Note: the PDK is modified. The flow below ran on IHP SG13G2 with a modified .lib file, in which the cells' delays, pin capacitances and power were randomly rescaled. The results are therefore not those of the original IHP SG13G2. The other PDK files (.lef, .gds, wire RC) are unchanged.

<file path="config.mk">
export PLATFORM = ihp-sg13g2
export DESIGN_NAME = chroma_job_sequencer
export DESIGN_NICKNAME = d
export VERILOG_FILES = /design/src/rtl/chroma_pkg.sv /design/src/rtl/chroma_cmd_slot.sv /design/src/rtl/chroma_job_sequencer.sv
export SDC_FILE = /design/constraint.sdc
export NUM_CORES = 1
export LEC_CHECK = 0
export ABC_AREA = 0
export BUFFER_PORTS_ARGS = -buffer_cell sg13g2_buf_2
export CAP_MARGIN = 10
export CORE_MARGIN = 18
export CORE_UTILIZATION = 55
export CTS_CLUSTER_SIZE = 5
export DETAILED_ROUTE_END_ITERATION = 10
export LIB_FILES = /design/modified/sg13g2_stdcell_typ_1p20V_25C.lib
export PLACE_DENSITY = 0.79
export SLEW_MARGIN = 20
export SYNTH_ARGS = -nofsm -noshare
export SYNTH_HDL_FRONTEND = slang
export SYNTH_HIERARCHICAL = 1
export SYNTH_SLANG_ARGS = --single-unit
export TNS_END_PERCENT = 5
</file>
<file path="constraint.sdc">
create_clock -name clk -period 8.1 [get_ports clk]
set_clock_uncertainty 0.05 [all_clocks]
set_input_delay 0.405 -clock clk [delete_from_list [all_inputs] [get_ports clk]]
set_output_delay 0.405 -clock clk [all_outputs]
set_load 0.01 [all_outputs]
</file>
<file path="src/rtl/chroma_pkg.sv">
// Shared types and constants for the 4:2:2 -> 4:4:4 chroma job sequencer.
package chroma_pkg;

   typedef enum logic [2:0] {
      S_IDLE  = 3'd0,
      S_ISSUE = 3'd1,
      S_WAIT  = 3'd2,
      S_DONE  = 3'd3,
      S_ERR   = 3'd4
   } seq_state_e;

   typedef enum logic [1:0] {
      ERR_NONE    = 2'd0,
      ERR_LEN     = 2'd1,
      ERR_TIMEOUT = 2'd2,
      ERR_ABORT   = 2'd3
   } err_code_e;

   localparam int unsigned BYTES_PER_BEAT = 32'd8;
   localparam int unsigned OUT_EXPANSION  = 32'd2;

   // True when a byte address or length is not a whole 8-byte word.
   function automatic logic misaligned(input logic [2:0] low_bits);
      return (low_bits != 3'd0);
   endfunction

endpackage

</file>
<file path="src/rtl/chroma_cmd_slot.sv">
// Single mover command slot: holds valid until handshake, records that the command went out.
module chroma_cmd_slot (
   input  logic clk,
   input  logic rst,
   input  logic load,
   input  logic ready,
   input  logic abort,
   output logic valid,
   output logic sent
);

   logic valid_r;
   logic sent_r;

   // Raise valid on load, retire it on handshake; abort wipes the slot.
   always_ff @(posedge clk or posedge rst) begin
      if (rst) begin
         valid_r <= 1'b0;
         sent_r  <= 1'b0;
      end else if (abort) begin
         valid_r <= 1'b0;
         sent_r  <= 1'b0;
      end else if (load) begin
         valid_r <= 1'b1;
         sent_r  <= 1'b0;
      end else if (valid_r && ready) begin
         valid_r <= 1'b0;
         sent_r  <= 1'b1;
      end else begin
         valid_r <= valid_r;
         sent_r  <= sent_r;
      end
   end

   // An abort withdraws a pending command in the same cycle so it cannot handshake.
   assign valid = valid_r & ~abort;
   assign sent  = sent_r;

endmodule

</file>
<file path="src/rtl/chroma_job_sequencer.sv">
// Splits a chroma conversion job into chunks, issues read/write mover commands per chunk
// and tracks converter output beats until each chunk, then the job, completes.
module chroma_job_sequencer
   import chroma_pkg::*;
#(
   parameter int ADDR_WIDTH  = 32'd64,
   parameter int LEN_WIDTH   = 32'd32,
   parameter int CHUNK_BYTES = 32'd128,
   parameter int TIMEOUT     = 32'd1024
) (
   input  logic                  clk,
   input  logic                  rst,
   input  logic                  job_valid,
   output logic                  job_ready,
   input  logic [ADDR_WIDTH-1:0] job_src,
   input  logic [ADDR_WIDTH-1:0] job_dst,
   input  logic [LEN_WIDTH-1:0]  job_len,
   input  logic                  abort,
   output logic                  rd_valid,
   input  logic                  rd_ready,
   output logic [ADDR_WIDTH-1:0] rd_src,
   output logic [LEN_WIDTH-1:0]  rd_len,
   output logic                  wr_valid,
   input  logic                  wr_ready,
   output logic [ADDR_WIDTH-1:0] wr_dest,
   input  logic                  mon_valid,
   input  logic                  mon_ready,
   output logic                  busy,
   output logic                  done,
   output logic                  error,
   output logic [1:0]            err_code
);

   localparam int TMR_W = (TIMEOUT > 32'sd1) ? $clog2(TIMEOUT) : 32'sd1;
   localparam logic [TMR_W-1:0] TMR_LAST =
      (TIMEOUT > 32'sd0) ? TMR_W'(TIMEOUT - 32'sd1) : {TMR_W{1'b0}};
   localparam logic [LEN_WIDTH-1:0] CHUNK_MAX = LEN_WIDTH'(CHUNK_BYTES);
   // Each 8-byte input word expands to two 8-byte output beats: beats = bytes / 4.
   localparam int BEAT_SHIFT = $clog2(BYTES_PER_BEAT / OUT_EXPANSION);

   seq_state_e            state_r, state_nxt_s;
   err_code_e             err_code_r;
   logic [ADDR_WIDTH-1:0] cur_src_r, cur_dst_r, rd_src_r, wr_dest_r;
   logic [ADDR_WIDTH-1:0] next_src_s, next_dst_s;
   logic [LEN_WIDTH-1:0]  rem_r, rd_len_r, beat_cnt_r, next_rem_s;
   logic [TMR_W-1:0]      timer_r;
   logic                  job_ready_r, busy_r, done_r, error_r;
   logic                  accept_s, bad_s, load_s, to_wait_s, beat_s, chunk_end_s;
   logic                  timeout_s, abort_s, rd_sent_s, wr_sent_s;

   function automatic logic [LEN_WIDTH-1:0] chunk_of(input logic [LEN_WIDTH-1:0] len);
      return (len > CHUNK_MAX) ? CHUNK_MAX : len;
   endfunction

   assign abort_s    = abort & ((state_r == S_ISSUE) || (state_r == S_WAIT));
   assign next_rem_s = rem_r - rd_len_r;
   assign next_src_s = cur_src_r + ADDR_WIDTH'(rd_len_r);
   assign next_dst_s = cur_dst_r + ADDR_WIDTH'(rd_len_r) * ADDR_WIDTH'(OUT_EXPANSION);

   chroma_cmd_slot u_rd_slot (
      .clk   (clk),
      .rst   (rst),
      .load  (load_s),
      .ready (rd_ready),
      .abort (abort_s),
      .valid (rd_valid),
      .sent  (rd_sent_s)
   );

   chroma_cmd_slot u_wr_slot (
      .clk   (clk),
      .rst   (rst),
      .load  (load_s),
      .ready (wr_ready),
      .abort (abort_s),
      .valid (wr_valid),
      .sent  (wr_sent_s)
   );

   // State register.
   always_ff @(posedge clk or posedge rst) begin
      if (rst) begin
         state_r <= S_IDLE;
      end else begin
         state_r <= state_nxt_s;
      end
   end

   // Next-state decode; abort outranks beats and handshakes.
   always_comb begin
      state_nxt_s = state_r;
      accept_s    = 1'b0;
      bad_s       = 1'b0;
      load_s      = 1'b0;
      to_wait_s   = 1'b0;
      beat_s      = 1'b0;
      chunk_end_s = 1'b0;
      timeout_s   = 1'b0;
      case (state_r)
         S_IDLE: begin
            if (job_valid && job_ready_r) begin
               accept_s = 1'b1;
               if ((job_len == {LEN_WIDTH{1'b0}}) || misaligned(job_len[2:0]) ||
                   misaligned(job_src[2:0]) || misaligned(job_dst[2:0])) begin
                  bad_s       = 1'b1;
                  state_nxt_s = S_ERR;
               end else begin
                  load_s      = 1'b1;
                  state_nxt_s = S_ISSUE;
               end
            end else begin
               state_nxt_s = S_IDLE;
            end
         end
         S_ISSUE: begin
            if (abort_s) begin
               state_nxt_s = S_ERR;
            end else if (rd_sent_s && wr_sent_s) begin
               to_wait_s   = 1'b1;
               state_nxt_s = S_WAIT;
            end else begin
               state_nxt_s = S_ISSUE;
            end
         end
         S_WAIT: begin
            if (abort_s) begin
               state_nxt_s = S_ERR;
            end else if (mon_valid && mon_ready) begin
               beat_s = 1'b1;
               if (beat_cnt_r == LEN_WIDTH'(1)) begin
                  chunk_end_s = 1'b1;
                  if (next_rem_s == {LEN_WIDTH{1'b0}}) begin
                     state_nxt_s = S_DONE;
                  end else begin
                     load_s      = 1'b1;
                     state_nxt_s = S_ISSUE;
                  end
               end else begin
                  state_nxt_s = S_WAIT;
               end
            end else if ((TIMEOUT > 32'sd0) && (timer_r == TMR_LAST)) begin
               timeout_s   = 1'b1;
               state_nxt_s = S_ERR;
            end else begin
               state_nxt_s = S_WAIT;
            end
         end
         S_DONE:  state_nxt_s = S_IDLE;
         S_ERR:   state_nxt_s = S_IDLE;
         default: state_nxt_s = S_IDLE;
      endcase
   end

   // Registered status flags, error code, chunk bookkeeping and idle timer.
   always_ff @(posedge clk or posedge rst) begin
      if (rst) begin
         job_ready_r <= 1'b1;
         busy_r      <= 1'b0;
         done_r      <= 1'b0;
         error_r     <= 1'b0;
         err_code_r  <= ERR_NONE;
         cur_src_r   <= {ADDR_WIDTH{1'b0}};
         cur_dst_r   <= {ADDR_WIDTH{1'b0}};
         rd_src_r    <= {ADDR_WIDTH{1'b0}};
         wr_dest_r   <= {ADDR_WIDTH{1'b0}};
         rem_r       <= {LEN_WIDTH{1'b0}};
         rd_len_r    <= {LEN_WIDTH{1'b0}};
         beat_cnt_r  <= {LEN_WIDTH{1'b0}};
         timer_r     <= {TMR_W{1'b0}};
      end else begin
         job_ready_r <= (state_nxt_s == S_IDLE);
         busy_r      <= (state_nxt_s == S_ISSUE) || (state_nxt_s == S_WAIT);
         done_r      <= (state_nxt_s == S_DONE);
         error_r     <= (state_nxt_s == S_ERR);

         if (accept_s) begin
            err_code_r <= bad_s ? ERR_LEN : ERR_NONE;
         end else if (abort_s) begin
            err_code_r <= ERR_ABORT;
         end else if (timeout_s) begin
            err_code_r <= ERR_TIMEOUT;
         end else begin
            err_code_r <= err_code_r;
         end

         if (accept_s && !bad_s) begin
            cur_src_r <= job_src;
            cur_dst_r <= job_dst;
            rem_r     <= job_len;
            rd_src_r  <= job_src;
            wr_dest_r <= job_dst;
            rd_len_r  <= chunk_of(job_len);
         end else if (chunk_end_s) begin
            cur_src_r <= next_src_s;
            cur_dst_r <= next_dst_s;
            rem_r     <= next_rem_s;
            if (load_s) begin
               rd_src_r  <= next_src_s;
               wr_dest_r <= next_dst_s;
               rd_len_r  <= chunk_of(next_rem_s);
            end else begin
               rd_len_r  <= rd_len_r;
            end
         end else begin
            rem_r <= rem_r;
         end

         if (to_wait_s) begin
            beat_cnt_r <= rd_len_r >> BEAT_SHIFT;
         end else if (beat_s) begin
            beat_cnt_r <= beat_cnt_r - LEN_WIDTH'(1);
         end else begin
            beat_cnt_r <= beat_cnt_r;
         end

         if ((state_r == S_WAIT) && (state_nxt_s == S_WAIT) && !beat_s) begin
            timer_r <= timer_r + TMR_W'(1);
         end else begin
            timer_r <= {TMR_W{1'b0}};
         end
      end
   end

   assign job_ready = job_ready_r;
   assign busy      = busy_r;
   assign done      = done_r;
   assign error     = error_r;
   assign err_code  = err_code_r;
   assign rd_src    = rd_src_r;
   assign rd_len    = rd_len_r;
   assign wr_dest   = wr_dest_r;

endmodule

</file>
<file path="ihp-sg13g2_excerpts/config.mk">
# Some lines of ihp-sg13g2/config.mk
# A value set with ?= is a default, which the design's own settings replace.
export DONT_USE_CELLS += \
sg13g2_lgcp_1 \
sg13g2_sighold \
sg13g2_slgcp_1 \
sg13g2_dfrbp_2
export IO_PLACER_V ?= Metal2
export IO_PLACER_H ?= Metal3
export CORE_MARGIN ?= 17.5
export PLACE_DENSITY ?= 0.65
export MIN_ROUTING_LAYER    ?= Metal2
export MAX_ROUTING_LAYER    ?= Metal5
</file>
<file path="ihp-sg13g2_excerpts/tech.lef">
# Some lines of ihp-sg13g2/lef/sg13g2_tech.lef
LAYER Metal2
  TYPE ROUTING ;
  DIRECTION VERTICAL ;
  PITCH 0.48 ;
  WIDTH 0.20 ;
END Metal2
LAYER Metal3
  TYPE ROUTING ;
  DIRECTION HORIZONTAL ;
  PITCH 0.42 ;
  WIDTH 0.20 ;
END Metal3
LAYER Metal4
  TYPE ROUTING ;
  DIRECTION VERTICAL ;
  PITCH 0.48 ;
  WIDTH 0.20 ;
END Metal4
LAYER Metal5
  TYPE ROUTING ;
  DIRECTION HORIZONTAL ;
  PITCH 0.42 ;
  WIDTH 0.20 ;
END Metal5
# Some lines of ihp-sg13g2/lef/sg13g2_stdcell.lef
SITE CoreSite
  CLASS CORE ;
  SIZE 0.48 BY 3.78 ;
END CoreSite
</file>
<file path="ihp-sg13g2_excerpts/setRC.tcl">
# Some lines of ihp-sg13g2/setRC.tcl
# kohm/um and pF/um, for estimates until the routed wires are extracted.
set_layer_rc -layer Metal2 -resistance 2.53519E-03 -capacitance 1.69121E-04
set_layer_rc -layer Metal3 -resistance 1.54329E-03 -capacitance 1.82832E-04
set_layer_rc -layer Metal4 -resistance 6.31424E-04 -capacitance 1.66454E-04
set_layer_rc -layer Metal5 -resistance 6.84051E-04 -capacitance 8.57431E-05
set_wire_rc -signal -resistance 2.07259E-03 -capacitance 1.73072E-04
set_wire_rc -clock -resistance 2.48603E-03 -capacitance 1.44812E-04
</file>
<file path="ihp-sg13g2_excerpts/modified/cells.lib">
/* modified .lib: these are not the original PDK's values */
/* Excerpt of the modified library that the flow read. Cells: for some kinds of gate, the type with
   the most instances after synthesis of the first run. It also covers part of the worst setup path
   after synthesis of the first run. Delay tables are given for some arcs of that path, cut to the
   rows and columns near its slews and loads. Where several tables fit an arc's edges, the slowest
   sets its delay; tables that set no delay on this path are left out. The other tables are samples,
   cut to their first index points. Other cells, attributes and tables are omitted. */
/* /design/modified/sg13g2_stdcell_typ_1p20V_25C.lib (modified) */
library (sg13g2_stdcell_typ_1p20V_25C) {
  delay_model : table_lookup;
  capacitive_load_unit (1,pf);
  leakage_power_unit : "1pW";
  time_unit : "1ns";
  voltage_unit : "1V";
  input_threshold_pct_fall : 50;
  input_threshold_pct_rise : 50;
  nom_voltage : 1.2;
  output_threshold_pct_fall : 50;
  output_threshold_pct_rise : 50;
  slew_lower_threshold_pct_fall : 20;
  slew_lower_threshold_pct_rise : 20;
  slew_upper_threshold_pct_fall : 80;
  slew_upper_threshold_pct_rise : 80;
  power_lut_template (POWER_7x7ds1) {
    variable_1 : input_transition_time;
    variable_2 : total_output_net_capacitance;
  }
  lu_table_template (TIMING_DELAY_7x7ds1) {
    variable_1 : input_net_transition;
    variable_2 : total_output_net_capacitance;
  }
  power_lut_template (passive_POWER_7x1ds1) {
    variable_1 : input_transition_time;
  }
  cell (sg13g2_a21oi_1) {
    area : 9.072;
    cell_leakage_power : 109.898;
    pin (Y) {
      direction : "output";
      function : "!((A1*A2)+B1)";
    }
    pin (A1) {
      direction : "input";
      capacitance : 0.00286322;
    }
    pin (A2) {
      direction : "input";
      capacitance : 0.00289702;
    }
    pin (B1) {
      direction : "input";
      capacitance : 0.00273438;
    }
  }
  cell (sg13g2_a221oi_1) {
    area : 14.5152;
    pin (Y) {
      direction : "output";
      function : "!((A1*A2)+(B1*B2)+C1)";
      timing () {
        related_pin : "B2";
        timing_sense : negative_unate;
        timing_type : combinational;
        when : "(A1 * !A2 * B1 * !C1)";
        cell_rise (TIMING_DELAY_7x7ds1) {
          index_1 ("0.0186, 0.0966");
          index_2 ("0.001, 0.0234, 0.039");
          values ( \
            "0.0890889, 0.254727, 0.368647", \
            "0.113102, 0.2802, 0.394396" \
          );
        }
      }
    }
    pin (A1) {
      direction : "input";
      capacitance : 0.00281822;
    }
    pin (A2) {
      direction : "input";
      capacitance : 0.00285235;
    }
    pin (B1) {
      direction : "input";
      capacitance : 0.0027783;
    }
    pin (B2) {
      direction : "input";
      capacitance : 0.00286956;
    }
    pin (C1) {
      direction : "input";
      capacitance : 0.0027131;
    }
  }
  cell (sg13g2_and2_1) {
    area : 9.072;
    cell_leakage_power : 165.132;
    pin (X) {
      direction : "output";
      function : "(A*B)";
    }
    pin (A) {
      direction : "input";
      capacitance : 0.00221203;
    }
    pin (B) {
      direction : "input";
      capacitance : 0.00220642;
    }
  }
  cell (sg13g2_and2_2) {
    area : 10.8864;
    pin (X) {
      direction : "output";
      function : "(A*B)";
      timing () {
        related_pin : "B";
        timing_sense : positive_unate;
        timing_type : combinational;
        cell_rise (TIMING_DELAY_7x7ds1) {
          index_1 ("0.0186, 0.0966, 0.174");
          index_2 ("0.001, 0.0468");
          values ( \
            "0.0742883, 0.141227", \
            "0.103188, 0.170734", \
            "0.124363, 0.193418" \
          );
        }
      }
    }
    pin (A) {
      direction : "input";
      capacitance : 0.00220862;
    }
    pin (B) {
      direction : "input";
      capacitance : 0.0022213;
    }
  }
  cell (sg13g2_buf_1) {
    area : 7.2576;
    cell_leakage_power : 162.166;
    pin (X) {
      direction : "output";
      function : "A";
    }
    pin (A) {
      direction : "input";
      capacitance : 0.00201442;
    }
  }
  cell (sg13g2_buf_4) {
    area : 14.5152;
    pin (X) {
      direction : "output";
      function : "A";
      timing () {
        related_pin : "A";
        timing_sense : positive_unate;
        timing_type : combinational;
        cell_fall (TIMING_DELAY_7x7ds1) {
          index_1 ("0.0186, 0.0966");
          index_2 ("0.001, 0.0936");
          values ( \
            "0.0505801, 0.102583", \
            "0.0808745, 0.133695" \
          );
        }
      }
    }
    pin (A) {
      direction : "input";
      capacitance : 0.00329491;
    }
  }
  cell (sg13g2_dfrbpq_1) {
    area : 48.9888;
    cell_leakage_power : 449.254;
    pin (Q) {
      direction : "output";
      function : "IQ";
      timing () {
        related_pin : "CLK";
        timing_sense : non_unate;
        timing_type : rising_edge;
        cell_fall (TIMING_DELAY_7x7ds1) {
          index_1 ("0.0186, 0.0966, 0.174");
          index_2 ("0.001, 0.0234");
          values ( \
            "0.0833139, 0.112924", \
            "0.103623, 0.133301", \
            "0.117276, 0.146938" \
          );
        }
      }
    }
    pin (CLK) {
      direction : "input";
      capacitance : 0.00265889;
      internal_power () {
        rise_power (passive_POWER_7x1ds1) {
          index_1 ("0.0186, 0.0966, 0.174");
          values ( \
            "0.0169016, 0.0163106, 0.016351" \
          );
        }
      }
    }
    pin (D) {
      direction : "input";
      capacitance : 0.00136284;
    }
    pin (RESET_B) {
      direction : "input";
      capacitance : 0.00488319;
    }
    ff (IQ,IQN) {
      clear : "RESET_B'";
      clocked_on : "CLK";
      next_state : "D";
    }
  }
  cell (sg13g2_inv_1) {
    area : 5.4432;
    cell_leakage_power : 97.655;
    pin (Y) {
      direction : "output";
      function : "!(A)";
      timing () {
        related_pin : "A";
        timing_sense : negative_unate;
        timing_type : combinational;
        cell_rise (TIMING_DELAY_7x7ds1) {
          index_1 ("0.0186, 0.0966");
          index_2 ("0.001, 0.0234, 0.039");
          values ( \
            "0.0111049, 0.0458443, 0.069194", \
            "0.02151, 0.0687847, 0.0930647" \
          );
        }
      }
    }
    pin (A) {
      direction : "input";
      capacitance : 0.00324022;
    }
  }
  cell (sg13g2_mux2_1) {
    area : 18.144;
    cell_leakage_power : 273.436;
    pin (X) {
      direction : "output";
      function : "(!S*A0)+(S*A1)";
    }
    pin (A0) {
      direction : "input";
      capacitance : 0.00283616;
    }
    pin (A1) {
      direction : "input";
      capacitance : 0.0029423;
    }
    pin (S) {
      direction : "input";
      capacitance : 0.00515132;
    }
  }
  cell (sg13g2_mux2_2) {
    area : 19.9584;
    pin (X) {
      direction : "output";
      function : "(!S*A0)+(S*A1)";
      timing () {
        related_pin : "S";
        timing_sense : negative_unate;
        timing_type : combinational;
        when : "(A0 * !A1)";
        cell_rise (TIMING_DELAY_7x7ds1) {
          index_1 ("0.0186, 0.0966, 0.174");
          index_2 ("0.001, 0.0468");
          values ( \
            "0.0842127, 0.135489", \
            "0.106282, 0.157599", \
            "0.120097, 0.171351" \
          );
        }
      }
    }
    pin (A0) {
      direction : "input";
      capacitance : 0.00282752;
    }
    pin (A1) {
      direction : "input";
      capacitance : 0.00293278;
    }
    pin (S) {
      direction : "input";
      capacitance : 0.00514302;
    }
  }
  cell (sg13g2_nand2_1) {
    area : 7.2576;
    cell_leakage_power : 95.8698;
    pin (Y) {
      direction : "output";
      function : "!(A*B)";
    }
    pin (A) {
      direction : "input";
      capacitance : 0.0034054;
    }
    pin (B) {
      direction : "input";
      capacitance : 0.00351418;
    }
  }
  cell (sg13g2_nand4_1) {
    area : 10.8864;
    pin (Y) {
      direction : "output";
      function : "!(A*B*C*D)";
      timing () {
        related_pin : "A";
        timing_sense : negative_unate;
        timing_type : combinational;
        cell_fall (TIMING_DELAY_7x7ds1) {
          index_1 ("0.0186, 0.0966, 0.174");
          index_2 ("0.001, 0.0234");
          values ( \
            "0.0285711, 0.118105", \
            "0.0416419, 0.13475", \
            "0.0508515, 0.151372" \
          );
        }
      }
    }
    pin (A) {
      direction : "input";
      capacitance : 0.00338782;
    }
    pin (B) {
      direction : "input";
      capacitance : 0.0035522;
    }
    pin (C) {
      direction : "input";
      capacitance : 0.0035743;
    }
    pin (D) {
      direction : "input";
      capacitance : 0.00353922;
    }
  }
  cell (sg13g2_nor2_1) {
    area : 7.2576;
    cell_leakage_power : 142.628;
    pin (Y) {
      direction : "output";
      function : "!(A+B)";
    }
    pin (A) {
      direction : "input";
      capacitance : 0.00282783;
    }
    pin (B) {
      direction : "input";
      capacitance : 0.00271473;
    }
  }
  cell (sg13g2_nor2b_2) {
    area : 12.7008;
    pin (Y) {
      direction : "output";
      function : "!(A+!B_N)";
      timing () {
        related_pin : "B_N";
        timing_sense : positive_unate;
        timing_type : combinational;
        cell_fall (TIMING_DELAY_7x7ds1) {
          index_1 ("0.0186, 0.0966, 0.174");
          index_2 ("0.001, 0.0468");
          values ( \
            "0.0497352, 0.0921417", \
            "0.0758564, 0.119008", \
            "0.0933522, 0.137495" \
          );
        }
      }
    }
    pin (A) {
      direction : "input";
      capacitance : 0.00527463;
    }
    pin (B_N) {
      direction : "input";
      capacitance : 0.00249284;
    }
  }
  cell (sg13g2_o21ai_1) {
    area : 9.072;
    cell_leakage_power : 167.165;
    pin (Y) {
      direction : "output";
      function : "!((A1+A2)*B1)";
      timing () {
        related_pin : "A1";
        timing_sense : negative_unate;
        timing_type : combinational;
        cell_fall (TIMING_DELAY_7x7ds1) {
          index_1 ("0.0186, 0.0966, 0.174");
          index_2 ("0.001, 0.0234, 0.039");
          values ( \
            "0.0296593, 0.0904858, 0.131901", \
            "0.0468558, 0.112995, 0.15471", \
            "0.057527, 0.132031, 0.175394" \
          );
        }
      }
      internal_power () {
        related_pin : "B1";
        rise_power (POWER_7x7ds1) {
          index_1 ("0.0186, 0.0966, 0.174");
          index_2 ("0.001, 0.0234");
          values ( \
            "0.00191602, 0.00249704", \
            "0.0017425, 0.00223001", \
            "0.00191025, 0.00206635" \
          );
        }
      }
    }
    pin (A1) {
      direction : "input";
      capacitance : 0.00357384;
    }
    pin (A2) {
      direction : "input";
      capacitance : 0.00354104;
    }
    pin (B1) {
      direction : "input";
      capacitance : 0.00340221;
    }
  }
  cell (sg13g2_or2_1) {
    area : 9.072;
    cell_leakage_power : 101.108;
    pin (X) {
      direction : "output";
      function : "(A+B)";
      timing () {
        related_pin : "A";
        timing_sense : positive_unate;
        timing_type : combinational;
        cell_rise (TIMING_DELAY_7x7ds1) {
          index_1 ("0.0186, 0.0966, 0.174");
          index_2 ("0.001, 0.0234, 0.039");
          values ( \
            "0.03382, 0.0734046, 0.0994644", \
            "0.0561182, 0.0960168, 0.122108", \
            "0.0704982, 0.110918, 0.136985" \
          );
        }
      }
    }
    pin (A) {
      direction : "input";
      capacitance : 0.00212313;
    }
    pin (B) {
      direction : "input";
      capacitance : 0.00197552;
    }
  }
  cell (sg13g2_tielo) {
    area : 7.2576;
    cell_leakage_power : 53.7986;
    pin (L_LO) {
      direction : "output";
      function : "0";
    }
  }
  cell (sg13g2_xnor2_1) {
    area : 14.5152;
    cell_leakage_power : 305.784;
    pin (Y) {
      direction : "output";
      function : "!(A^B)";
      timing () {
        related_pin : "A";
        timing_sense : non_unate;
        timing_type : combinational;
        cell_rise (TIMING_DELAY_7x7ds1) {
          index_1 ("0.0186, 0.0966, 0.174");
          index_2 ("0.001, 0.0234, 0.039");
          values ( \
            "0.0288299, 0.0987999, 0.146464", \
            "0.043427, 0.115849, 0.163706", \
            "0.052495, 0.130575, 0.178845" \
          );
        }
      }
      internal_power () {
        related_pin : "B";
        rise_power (POWER_7x7ds1) {
          index_1 ("0.0186, 0.0966, 0.174");
          index_2 ("0.001, 0.0234, 0.039");
          values ( \
            "0.00914786, 0.00910984, 0.0089023", \
            "0.00876009, 0.00894139, 0.00889733", \
            "0.00876651, 0.00895742, 0.00889418" \
          );
        }
      }
    }
    pin (A) {
      direction : "input";
      capacitance : 0.0069148;
    }
    pin (B) {
      direction : "input";
      capacitance : 0.00625862;
    }
  }
}
</file>
# results with the modified .lib
; Cells and area after synthesis of the first run, for the excerpt's cell types
[synth_cells_by_type]
columns = lib_cell, count, area_um2
row1 = dfrbpq_1, 350, 17146.1
row2 = buf_1, 250, 1814.4
row3 = o21ai_1, 245, 2222.6
row4 = nand2_1, 229, 1662.0
row5 = nor2_1, 193, 1400.7
row6 = xnor2_1, 155, 2249.9
row7 = a21oi_1, 97, 880.0
row8 = inv_1, 83, 451.8
row9 = mux2_1, 71, 1288.2
row10 = and2_1, 61, 553.4
row11 = nand4_1, 36, 391.9
row12 = or2_1, 18, 163.3
row13 = a221oi_1, 16, 232.2
row14 = buf_4, 16, 232.2
row15 = nor2b_2, 2, 25.4
row16 = mux2_2, 1, 20.0
row17 = and2_2, 1, 10.9
row18 = tielo, 1, 7.3
row19 = other types (23), 649, 7801.0
row20 = all cells, 2474, 38553.2

; Slew, load and delay along the worst setup path after synthesis of the first run
; No wires, ideal clock.
[synth_launch]
kind = flip-flop to flip-flop
launch_clk_at_ns = 0.0000
[synth_arcs]
columns = lib_cell, arc, edge_in_out, in_slew_ns, fanout, load_pF, arc_delay_ns, out_arrival_ns
row1 = dfrbpq_1, CLK->Q, rise->fall, 0.0000, 2, 0.0175, 0.1003, 0.1003
row2 = buf_8, A->X, fall->fall, 0.0334, 4, 0.0100, 0.0594, 0.1596
row3 = nor2b_2, B_N->Y, fall->fall, 0.0162, 1, 0.0075, 0.0549, 0.2146
row4 = buf_8, A->X, fall->fall, 0.0209, 5, 0.0206, 0.0576, 0.2721
row5 = a221oi_1, B2->Y, fall->rise, 0.0190, 1, 0.0078, 0.1391, 0.4112
row6 = buf_8, A->X, rise->rise, 0.1371, 9, 0.0278, 0.0950, 0.5063
row7 = o21ai_1, A2->Y, rise->fall, 0.0265, 1, 0.0032, 0.0326, 0.5388
row8 = buf_4, A->X, fall->fall, 0.0255, 6, 0.0190, 0.0634, 0.6022
row9 = a21o_2, A1->X, fall->fall, 0.0241, 1, 0.0075, 0.1072, 0.7094
row10 = buf_8, A->X, fall->fall, 0.0311, 4, 0.0152, 0.0600, 0.7694
row11 = a21o_1, A2->X, fall->fall, 0.0176, 1, 0.0023, 0.0862, 0.8556
row12 = buf_2, A->X, fall->fall, 0.0213, 3, 0.0113, 0.0617, 0.9173
row13 = mux2_2, S->X, fall->rise, 0.0249, 2, 0.0055, 0.0910, 1.0083
row14 = nand4_1, A->Y, rise->fall, 0.0232, 1, 0.0075, 0.0554, 1.0636
row15 = buf_8, A->X, fall->fall, 0.0596, 6, 0.0189, 0.0720, 1.1356
row16 = o21ai_1, A1->Y, fall->rise, 0.0195, 1, 0.0078, 0.0732, 1.2089
row17 = buf_8, A->X, rise->rise, 0.0721, 3, 0.0247, 0.0739, 1.2828
row18 = and2_2, B->X, rise->rise, 0.0228, 1, 0.0154, 0.0970, 1.3797
row19 = buf_16, A->X, rise->rise, 0.0433, 8, 0.0521, 0.0632, 1.4430
row20 = buf_16, A->X, rise->rise, 0.0226, 10, 0.0371, 0.0527, 1.4957
row21 = o21ai_1, A1->Y, rise->fall, 0.0189, 1, 0.0014, 0.0308, 1.5264
[synth_path_end]
arrival_ns = 1.5264
required_time_ns = 7.9867
path_slack_ns = 6.4603

# results with the modified .lib
==> results.tsv, run 1 <==
stage	metric	value	unit
run_status	outcome	finished, violations left	
run_status	violations	max-fanout violations	
timing	drv_fanout	1	
clock_tree	postCtsSetupRepairBufs	0	
drt	drt-initial-drc-count	1360	
global_route	grt_max_degree	17	
timing	slew_viol_final	0	
cells_and_area	nNetsFinal	2931	
place	place_area	0.0396	mm²
drt	post-route-drc-count	0	
yosys	synth_top_area_cell	dfrbpq_1	
critical_path	arrival	2.69	ns
timing	relSlewSlack	78.4	%
timing	rsz0062_at_grt	no	
yosys	seq_area_frac_synth	44.5	%
clock_tree	cts-root-buf	buf_8	
floorplan	pin_count	336	
timing	min_period	2.50	ns
floorplan	coreArea	0.0690	mm²
global_route	grt_pass1_vias	18560	
yosys	ys_ff_latch	350	
power	power.density	167	mW/mm²
drt	firstDrtPassIters	5	
drt	drt_wl_total	87200	µm
clock_tree	cts-resized-gates	0	
place	dp_slack	5.60	ns
yosys	synth-warning-count	5	
drt	vias_per_cell	6.65	
power	p_int	6.64	mW
cells_and_area	final_common_cell	dfrbpq_1	
power	power.switching_fraction	9.87	%
timing	setup_violations	0	
place	gp_congestion	0.570	
cells_and_area	num_antenna_cells	0	
floorplan	std_cell_rows	69	
power	irDropWorstVdd	3.56	mV
cells_and_area	syn_to_final_growth	14.1	%
yosys	synthFlopType	dfrbpq_1	
cells_and_area	final.fill_count	3336	
drt	post_drt_wl_per_cell	31.5	µm
clock_tree	clock_path_buffers	3	
critical_path	worst-setup-path-type	reg -> reg	
clock_tree	cts_made_buffers	87	
drt	vias	18419	
yosys	synthCells	2474	
floorplan	dieWidth	301	µm
critical_path	endpoint_kind	flop	
clock_tree	clk_pin_slew_worst_paths	0.02	ns
yosys	syn_area	0.0386	mm²
timing	hold_viol_final	0	
critical_path	critPathRequiredTime	8.29	ns
global_route	grt_pass1_wl	132000	µm
clock_tree	cts_tree	done	
place	port_buffers	311	
timing	worst_slew_pin_slew	0.540	ns
clock_tree	cts_sinks	350	
place	dp_hpwl	67200	µm
critical_path	critPathLaunchType	flop	
power	power_frac_seq	49.1	%
critical_path	crit_fanout	8	
power	switchingPower	0.727	mW
floorplan	start_util	55.9	%
hold_path	hp-class	reg -> reg	
global_route	grt_use_total	12.3	%
cells_and_area	final_design_area_no_fill	0.0440	mm²
power	clockPowerShare	48.6	%
cells_and_area	stdcell_count	2771	
power	pwr-share-comb	2.3	%
power	p_total	7.37	mW
timing	period_share	30.8	%
timing	fmax	400	MHz
floorplan	dieHeight	301	µm
yosys	synth_top_area_share	44.5	%
floorplan	dieArea	0.0905	mm²
cells_and_area	layout_common_cells	dfrbpq_1 (350), buf_2 (311), o21ai_1 (245)	
drt	ant_nets	0	
yosys	syn_area_per_cell	15.6	µm²
power	p_leak	1950	nW
clock_tree	holdBufCountCts	0	
timing	setup_ws	5.60	ns
floorplan	taps	0	
global_route	antenna_found_initial	0	
place	dp.cells	2674	
job	cap_violations	0	
clock_tree	clock_latency	0.31	ns
clock_tree	htreeDepth	4	
cells_and_area	drive_gt1_share	15.5	%
yosys	synth_cell_types	41	
global_route	grt_overflow_total	0	
timing	tns	0	ns
yosys	synthTopCellsByArea	dfrbpq_1 (44%), xnor2_1 (5.8%), o21ai_1 (5.8%)	
power groups by stage:
stage               clock network [mW]  logic (mW)  registers, mW
global route                      3.66       0.184           3.62
detailed placement                   0       0.168           3.63
CTS                               3.58       0.170           3.61
floorplan                            0      0.0973           3.65
global placement                     0       0.165           3.63
finish                            3.58       0.171           3.61
cell type report:
| class | count | area (µm²) | area share (%) |
|---|---|---|---|
| Tie cell | 24 | 174 | 0.396 |
| Clock buffer | 97 | 4380 | 9.95 |
| Multi-Input combinational cell | 1688 | 17400 | 39.7 |
| Inverter | 83 | 452 | 1.03 |
| Sequential cell | 350 | 17100 | 39.0 |
| Timing Repair Buffer | 529 | 4400 | 10.0 |
synth_stat cells (6+ instances only):
library cell  number
inv_1             83
dfrbpq_1         350
nand3_1          144
or4_1              6
buf_1            250
nor4_1            34
nor2b_1           21
nand4_1           36
buf_4             16
mux2_1            71
a221oi_1          16
and4_1            23
buf_8             29
nor2_1           193
nor3_1            71
xnor2_1          155
buf_16             7
xor2_1            97
or3_1             12
buf_2             50
nand2b_1          29
a21o_1            29
and3_1            19
a21oi_1           97
or2_1             18
and2_1            61
a21oi_2            7
nand3b_1          36
nand2_1          229
a22oi_1           25
o21ai_1          245
path summary, 6_finish.rpt:
kind,startpoint,to,slack [ns],cells past startpoint
hold / removal,rem_r[29]$_DFFE_PP0P_,rem_r[29]$_DFFE_PP0P_,0.09,2
setup reg to reg,rd_len[0]$_DFFE_PP0P_,wr_dest[33]$_DFFE_PP0P_,5.60,15
hold reg to reg,rem_r[29]$_DFFE_PP0P_,rem_r[29]$_DFFE_PP0P_,0.09,2
max in group asynchronous,rst,wr_dest[14]$_DFFE_PP0P_,6.31,10
setup / recovery,rd_len[0]$_DFFE_PP0P_,wr_dest[33]$_DFFE_PP0P_,5.60,15
min in group asynchronous,rst,u_rd_slot/sent$_DFFE_PP0P_,0.20,2
metrics by stage:
| step | util [%] | hold slack, ns |
|---|---|---|
| 3_5_place_dp | 57.4 | 0.0897 |
| 6_report | 63.8 | 0.0914 |
| 3_3_place_gp | 57.4 | 0.0902 |
| 5_1_grt | 63.8 | 0.104 |
| 4_1_cts | 63.8 | 0.0920 |
| 2_1_floorplan | - | 0.0834 |
sequential cells by signal, summed over array words and instances (netlist names), 8 cells and up:
| register | count |
|---|---|
| cur_src_r | 64 |
| rd_len | 8 |
| beat_cnt_r | 32 |
| rd_src | 64 |
| rem_r | 32 |
| cur_dst_r | 64 |
| timer_r | 10 |
| wr_dest | 64 |
kinds of logic after synthesis:
kind of cell	count (synthesis)	synth area share [%]
and+or+nand+nor	944	21.8
xor gates and xnor gates	252	9.49
muxes	72	3.39
other	1	0.0188
buffers and inverters	435	10.3
DFF	350	44.5
AOI/OAI and AO/OA	420	10.6
critical path: stages, from the launching register on:
cell and delay [ns]:
dfrbpq_1 0.13, nor2b_2 0.09, a221oi_1 0.21, buf_1 0.16, o21ai_1 0.06, and3_1 0.09, a221oi_1 0.22, and4_2 0.21
nor2_2 0.04, o21ai_1 0.39, buf_1 0.24, buf_1 0.16, buf_1 0.14, buf_1 0.15, nor3_1 0.05, nand3b_1 0.05
routing by layer:
layer	GRT usage [%]	wire [µm]
Metal2	29.9	44100
Metal3	19.4	38400
Metal4	0.953	4630
Metal5	0	39
No activity file was read; power rests on OpenSTA's default activity.
==> run 2, diff against run 1 <==
==> constraint.sdc (replaced) <==
create_clock -name clk -period 2.53 [get_ports clk]
set_clock_uncertainty 0.05 [all_clocks]
set_input_delay 0.1265 -clock clk [delete_from_list [all_inputs] [get_ports clk]]
set_output_delay 0.1265 -clock clk [all_outputs]
set_load 0.01 [all_outputs]
# results with the modified .lib
==> results.tsv, run 2 (synthesized netlist as in run 1, its figures left out) <==
stage	metric	value	unit
cells_and_area	utilization	67.7	%
job	cap_violations	0	
cells_and_area	num_antenna_cells	0	
cells_and_area	register_area	0.0171	mm²
timing	rsz0062_at_grt	no	
power	irDropWorstVdd	11.0	mV
clock_tree	cts-root-buf	buf_8	
critical_path	endpoint_kind	flop	
power	p_int	21.5	mW
clock_tree	postCtsSetupRepairBufs	0	
place	gp_congestion	0.564	
clock_tree	cts_sinks	350	
cells_and_area	syn_to_final_growth	21.1	%
timing	period_share	84.2	%
power	power_frac_seq	48.5	%
critical_path	arrival	2.31	ns
floorplan	dieHeight	301	µm
floorplan	coreArea	0.0690	mm²
hold_path	hp-class	reg -> reg	
floorplan	std_cell_rows	69	
critical_path	critPathLaunchType	flop	
clock_tree	cts_tree	done	
cells_and_area	final_common_cell	dfrbpq_1	
drt	dr_wl_metal3	39100	µm
timing	hold_viol_final	0	
timing	drv_fanout	1	
run_status	outcome	finished, violations left	
timing	relSlewSlack	79.1	%
floorplan	dieWidth	301	µm
timing	setup_violations	0	
floorplan	dieArea	0.0905	mm²
timing	tns	0	ns
drt	highest_layer	Metal5	
global_route	grt_pass1_vias	19476	
cells_and_area	multi_input_area	0.0174	mm²
global_route	grt_use_total	13.2	%
clock_tree	clock_latency	0.30	ns
drt	wl_metal4	6480	µm
cells_and_area	nNetsFinal	3099	
drt	drt-initial-drc-count	1456	
global_route	grt_max_degree	17	
cells_and_area	drive_gt1_share	14.9	%
timing	fmax	469	MHz
place	dp_hpwl	67600	µm
cells_and_area	final.fill_count	3020	
clock_tree	htreeDepth	4	
drt	metal2Wirelength	48000	µm
critical_path	r2r_cells	14	
global_route	antenna_found_initial	0	
global_route	grt_overflow_total	0	
power	clockPowerShare	48.1	%
drt	ant_nets	0	
power	power.switching_fraction	10.0	%
critical_path	crit_fanout	8	
floorplan	start_util	55.9	%
drt	vias_per_cell	6.64	
global_route	grt_pass1_wl	142000	µm
drt	drt_wl_total	93700	µm
drt	post_drt_wl_per_cell	31.9	µm
hold_path	whs_path_depth	2	
clock_tree	cts_made_buffers	87	
critical_path	critPathRequiredTime	2.71	ns
clock_tree	clock_path_buffers	3	
drt	post-route-drc-count	0	
timing	min_period	2.13	ns
drt	firstDrtPassIters	5	
floorplan	pin_count	336	
place	port_buffers	311	
power	p_leak	1910	nW
power	switchingPower	2.39	mW
power	pwr-share-comb	3.4	%
cells_and_area	layout_common_cells	dfrbpq_1 (350), buf_2 (318), o21ai_1 (245)	
power	power.density	511	mW/mm²
run_status	violations	max-fanout violations	
drt	vias	19522	
timing	slew_viol_final	0	
floorplan	taps	0	
timing	worst_slew_pin_slew	0.523	ns
clock_tree	clk_pin_slew_worst_paths	0.02	ns
critical_path	worst-setup-path-type	reg -> reg	
[run 2: repair_timing]
action / 4_1_cts / 5_1_grt
hold endpoints to repair: 287 / 0
hold buffers: 159 / 0
resized for setup: 0 / 0
[run 2: per-stage QoR]
step	hold WS (ns)	std cells	setup slack [ns]	total power, mW	cell area [µm²]
global route	0.0844	2939	0.286	24.2	46700
CTS	0.0684	2939	0.462	23.8	46700
detailed placement	0.0911	2683	0.485	12.2	39700
finish	0.0922	2939	0.400	23.9	46700
global placement	0.0899	2683	0.534	12.2	39700
floorplan	0.0834	2497	0.824	12.0	38700
[run 2: cell type report]
cell class	count	share of cell area [%]
Timing Repair Buffer	697	15.2
Clock buffer	97	9.38
Inverter	83	0.972
Sequential cell	350	36.7
Tie cell	24	0.373
Multi-Input combinational cell	1688	37.4
[run 2: worst paths after layout]
| check | start | endpoint | slack [ns] |
|---|---|---|---|
| worst max-delay path | rd_len[0]$_DFFE_PP0P_ | wr_dest[22]$_DFFE_PP0P_ | 0.40 |
| worst min register to register | rem_r[29]$_DFFE_PP0P_ | rem_r[29]$_DFFE_PP0P_ | 0.09 |
| worst min-delay path | rem_r[29]$_DFFE_PP0P_ | rem_r[29]$_DFFE_PP0P_ | 0.09 |
| min in group asynchronous | rst | u_wr_slot/sent$_DFFE_PP0P_ | 0.23 |
| max in group asynchronous | rst | rd_src[62]$_DFFE_PP0P_ | 1.37 |
| worst max register to register | rd_len[0]$_DFFE_PP0P_ | wr_dest[22]$_DFFE_PP0P_ | 0.40 |
[run 2: worst max-delay path: stages, from the launching register on]
cell      delay, ns
dfrbpq_1       0.12
nor2b_2        0.09
a221oi_1       0.16
buf_1          0.16
o21ai_1        0.09
a21o_2         0.15
a21o_1         0.14
mux2_2         0.11
nand4_1        0.14
o21ai_1        0.14
buf_1          0.23
buf_1          0.20
buf_1          0.17
nor3_1         0.06
nand3b_1       0.05
[run 2: layer usage]
| layer | vias to the layer above | track usage [%] |
|---|---|---|
| Metal1 | 9367 | - |
| Metal2 | 9316 | 33.6 |
| Metal3 | 833 | 19.6 |
| Metal4 | 6 | 1.28 |
| Metal5 | - | 0 |
[run 2: power by group through the flow]
stage               clock network [mW]  registers, mW  logic [mW]
global route                      11.7           11.6       0.847
detailed placement                   0           11.6       0.540
finish                            11.5           11.6       0.801
global placement                     0           11.6       0.529
CTS                               11.5           11.6       0.785
floorplan                            0           11.6       0.311
==> run 3, diff against run 2 <==
==> constraint.sdc (replaced) <==
create_clock -name clk -period 2.2 [get_ports clk]
set_clock_uncertainty 0.05 [all_clocks]
set_input_delay 0.11 -clock clk [delete_from_list [all_inputs] [get_ports clk]]
set_output_delay 0.11 -clock clk [all_outputs]
set_load 0.01 [all_outputs]
# results with the modified .lib
==> results.tsv, run 3 (synthesized netlist as in run 1, its figures left out) <==
stage	metric	value	unit
clock_tree	clock_latency	0.30	ns
critical_path	cp_slowest_cell	buf_1	
floorplan	std_cell_rows	69	
drt	dr_wl_metal3	39500	µm
timing	setup_ws	0.148	ns
drt	wl_metal4	6640	µm
global_route	grt_max_degree	17	
critical_path	reg2reg_from	rd_len[1]$_DFFE_PP0P_	
power	switchingPower	2.75	mW
critical_path	path_cells	buf_1 -> a22oi_1 -> o21ai_1 -> a21o_1 -> a22oi_1 -> nor2_1 -> buf_1 -> buf_1 -> buf_1 -> nand3_1 -> nor2_1 -> nand2_1 -> xor2_1 -> o21ai_1	
power	p_int	24.7	mW
critical_path	critPathLaunchType	flop	
critical_path	crit_path_frequent_cell	buf_1	
critical_path	crit_path_max_incr_delay	0.20	ns
clock_tree	clock_path_buffers	3	
power	power.density	585	mW/mm²
run_status	outcome	finished, violations left	
global_route	antenna_found_initial	0	
critical_path	worst-setup-path-type	reg -> reg	
critical_path	endpoint_kind	flop	
place	dp_slack	0.191	ns
critical_path	critPathRequiredTime	2.38	ns
drt	drt-initial-drc-count	1559	
drt	highest_layer	Metal5	
place	dp.cells	2703	
drt	vias	19881	
cells_and_area	drive_gt1_share	15.2	%
timing	rsz0062_at_grt	no	
critical_path	crit_family	buffers and inverters	
drt	firstDrtPassIters	5	
critical_path	r2r-end	cur_src_r[12]$_DFFE_PP0P_	
timing	worst_slew_pin_slew	0.461	ns
critical_path	crit_fanout	8	
critical_path	worstSetupPathDepth	14	
cells_and_area	num_antenna_cells	0	
global_route	grt_pass1_vias	19486	
clock_tree	htreeDepth	4	
timing	fmax	487	MHz
drt	post-route-drc-count	0	
power	power.switching_fraction	10.0	%
critical_path	arrival	2.23	ns
global_route	grt_pass1_wl	143000	µm
drt	post_drt_wl_per_cell	32.1	µm
hold_path	hp-class	reg -> reg	
timing	relSlewSlack	81.6	%
floorplan	dieHeight	301	µm
floorplan	start_util	55.9	%
place	gp_congestion	0.572	
floorplan	pin_count	336	
power	p_leak	1890	nW
cells_and_area	final.fill_count	2992	
clock_tree	cts_tree	done	
power	irDropWorstVdd	25.8	mV
clock_tree	cts_made_buffers	87	
floorplan	dieArea	0.0905	mm²
job	cap_violations	0	
timing	tns	0	ns
timing	worst_hold_slack	0.0941	ns
drt	ant_nets	0	
timing	period_share	93.3	%
global_route	grt_overflow_total	0	
place	port_buffers	311	
drt	metal2Wirelength	49100	µm
cells_and_area	final_common_cell	dfrbpq_1	
floorplan	dieWidth	301	µm
critical_path	crit_end	cur_src_r[12]$_DFFE_PP0P_	
timing	setup_violations	0	
run_status	violations	max-fanout violations	
clock_tree	clk_pin_slew_worst_paths	0.02	ns
cells_and_area	layout_common_cells	dfrbpq_1 (350), buf_2 (329), o21ai_1 (245)	
drt	vias_per_cell	6.71	
place	dp_hpwl	68000	µm
power	power_frac_seq	48.5	%
clock_tree	cts_sinks	350	
timing	drv_fanout	1	
timing	hold_viol_final	0	
timing	slew_viol_final	0	
floorplan	taps	0	
cells_and_area	stdcell_count	2964	
floorplan	coreArea	0.0690	mm²
critical_path	r2r_cells	14	
power	pwr-share-comb	3.4	%
drt	drt_wl_total	95300	µm
clock_tree	cts-resized-gates	0	
power	clockPowerShare	48.1	%
critical_path	crit_buf_inv	4	
global_route	grt_use_total	13.4	%
cells_and_area	nNetsFinal	3124	
clock_tree	cts-root-buf	buf_8	
critical_path	regToRegSetupSlack	0.15	ns
cells_and_area	syn_to_final_growth	21.7	%
critical_path	startpoint	rd_len[1]$_DFFE_PP0P_	
timing	min_period	2.05	ns
[run 3: metal layers]
layer / GRT usage [%] / vias up
Metal5: 0 / -
Metal4: 0.920 / 11
Metal3: 19.7 / 906
Metal2: 34.6 / 9542
Metal1: - / 9422
[run 3: area by class of cell]
class	instances	area, µm²	area share [%]
Tie cell	24	174	0.371
Timing Repair Buffer	722	7340	15.6
Multi-Input combinational cell	1688	17400	37.2
Inverter	83	454	0.966
Clock buffer	97	4380	9.33
Sequential cell	350	17100	36.5
[run 3: worst min-delay path, cell delays in order, from the launching register on]
cell and delay, ns:
dfrbpq_1 0.09, nand2_1 0.02, nand2_1 0.02
[run 3: worst min-delay path by stage]
stage / start / to / slack (ns) / cells after the start
floorplan: rem_r[29]$_DFFE_PP0P_ / rem_r[29]$_DFFE_PP0P_ / 0.08 / 2
global placement: rem_r[26]$_DFFE_PP0P_ / rem_r[26]$_DFFE_PP0P_ / 0.09 / 2
detailed placement: rem_r[29]$_DFFE_PP0P_ / rem_r[29]$_DFFE_PP0P_ / 0.09 / 2
CTS: mon_ready / busy$_DFF_PP0_ / 0.05 / 6
global route: job_len[0] / rd_len[5]$_DFFE_PP0P_ / 0.09 / 6
finish: rem_r[29]$_DFFE_PP0P_ / rem_r[29]$_DFFE_PP0P_ / 0.09 / 2
[run 3: power groups by stage]
stage | sequential [mW] | combinational (mW) | clock, mW
floorplan | 13.4 | 0.357 | 0
global placement | 13.4 | 0.611 | 0
detailed placement | 13.4 | 0.624 | 0
CTS | 13.3 | 0.914 | 13.2
global route | 13.3 | 0.987 | 13.5
finish | 13.3 | 0.935 | 13.2
[run 3: metrics by stage]
step / util (%) / power (mW) / cell area [µm²]
2_1_floorplan: - / 13.7 / 38700
6_report: 68.0 / 27.5 / 46900
3_3_place_gp: 57.8 / 14.0 / 39900
3_5_place_dp: 57.8 / 14.0 / 39900
4_1_cts: 68.0 / 27.4 / 46900
5_1_grt: 68.0 / 27.8 / 46900
[run 3: timing repair]
| item | CTS | global route |
|---|---|---|
| hold buffers | 160 | 0 |
| setup buffers | 0 | 4 |
| endpoints found under the hold margin | 291 | 0 |
| endpoints found under the setup margin | 0 | 2 |
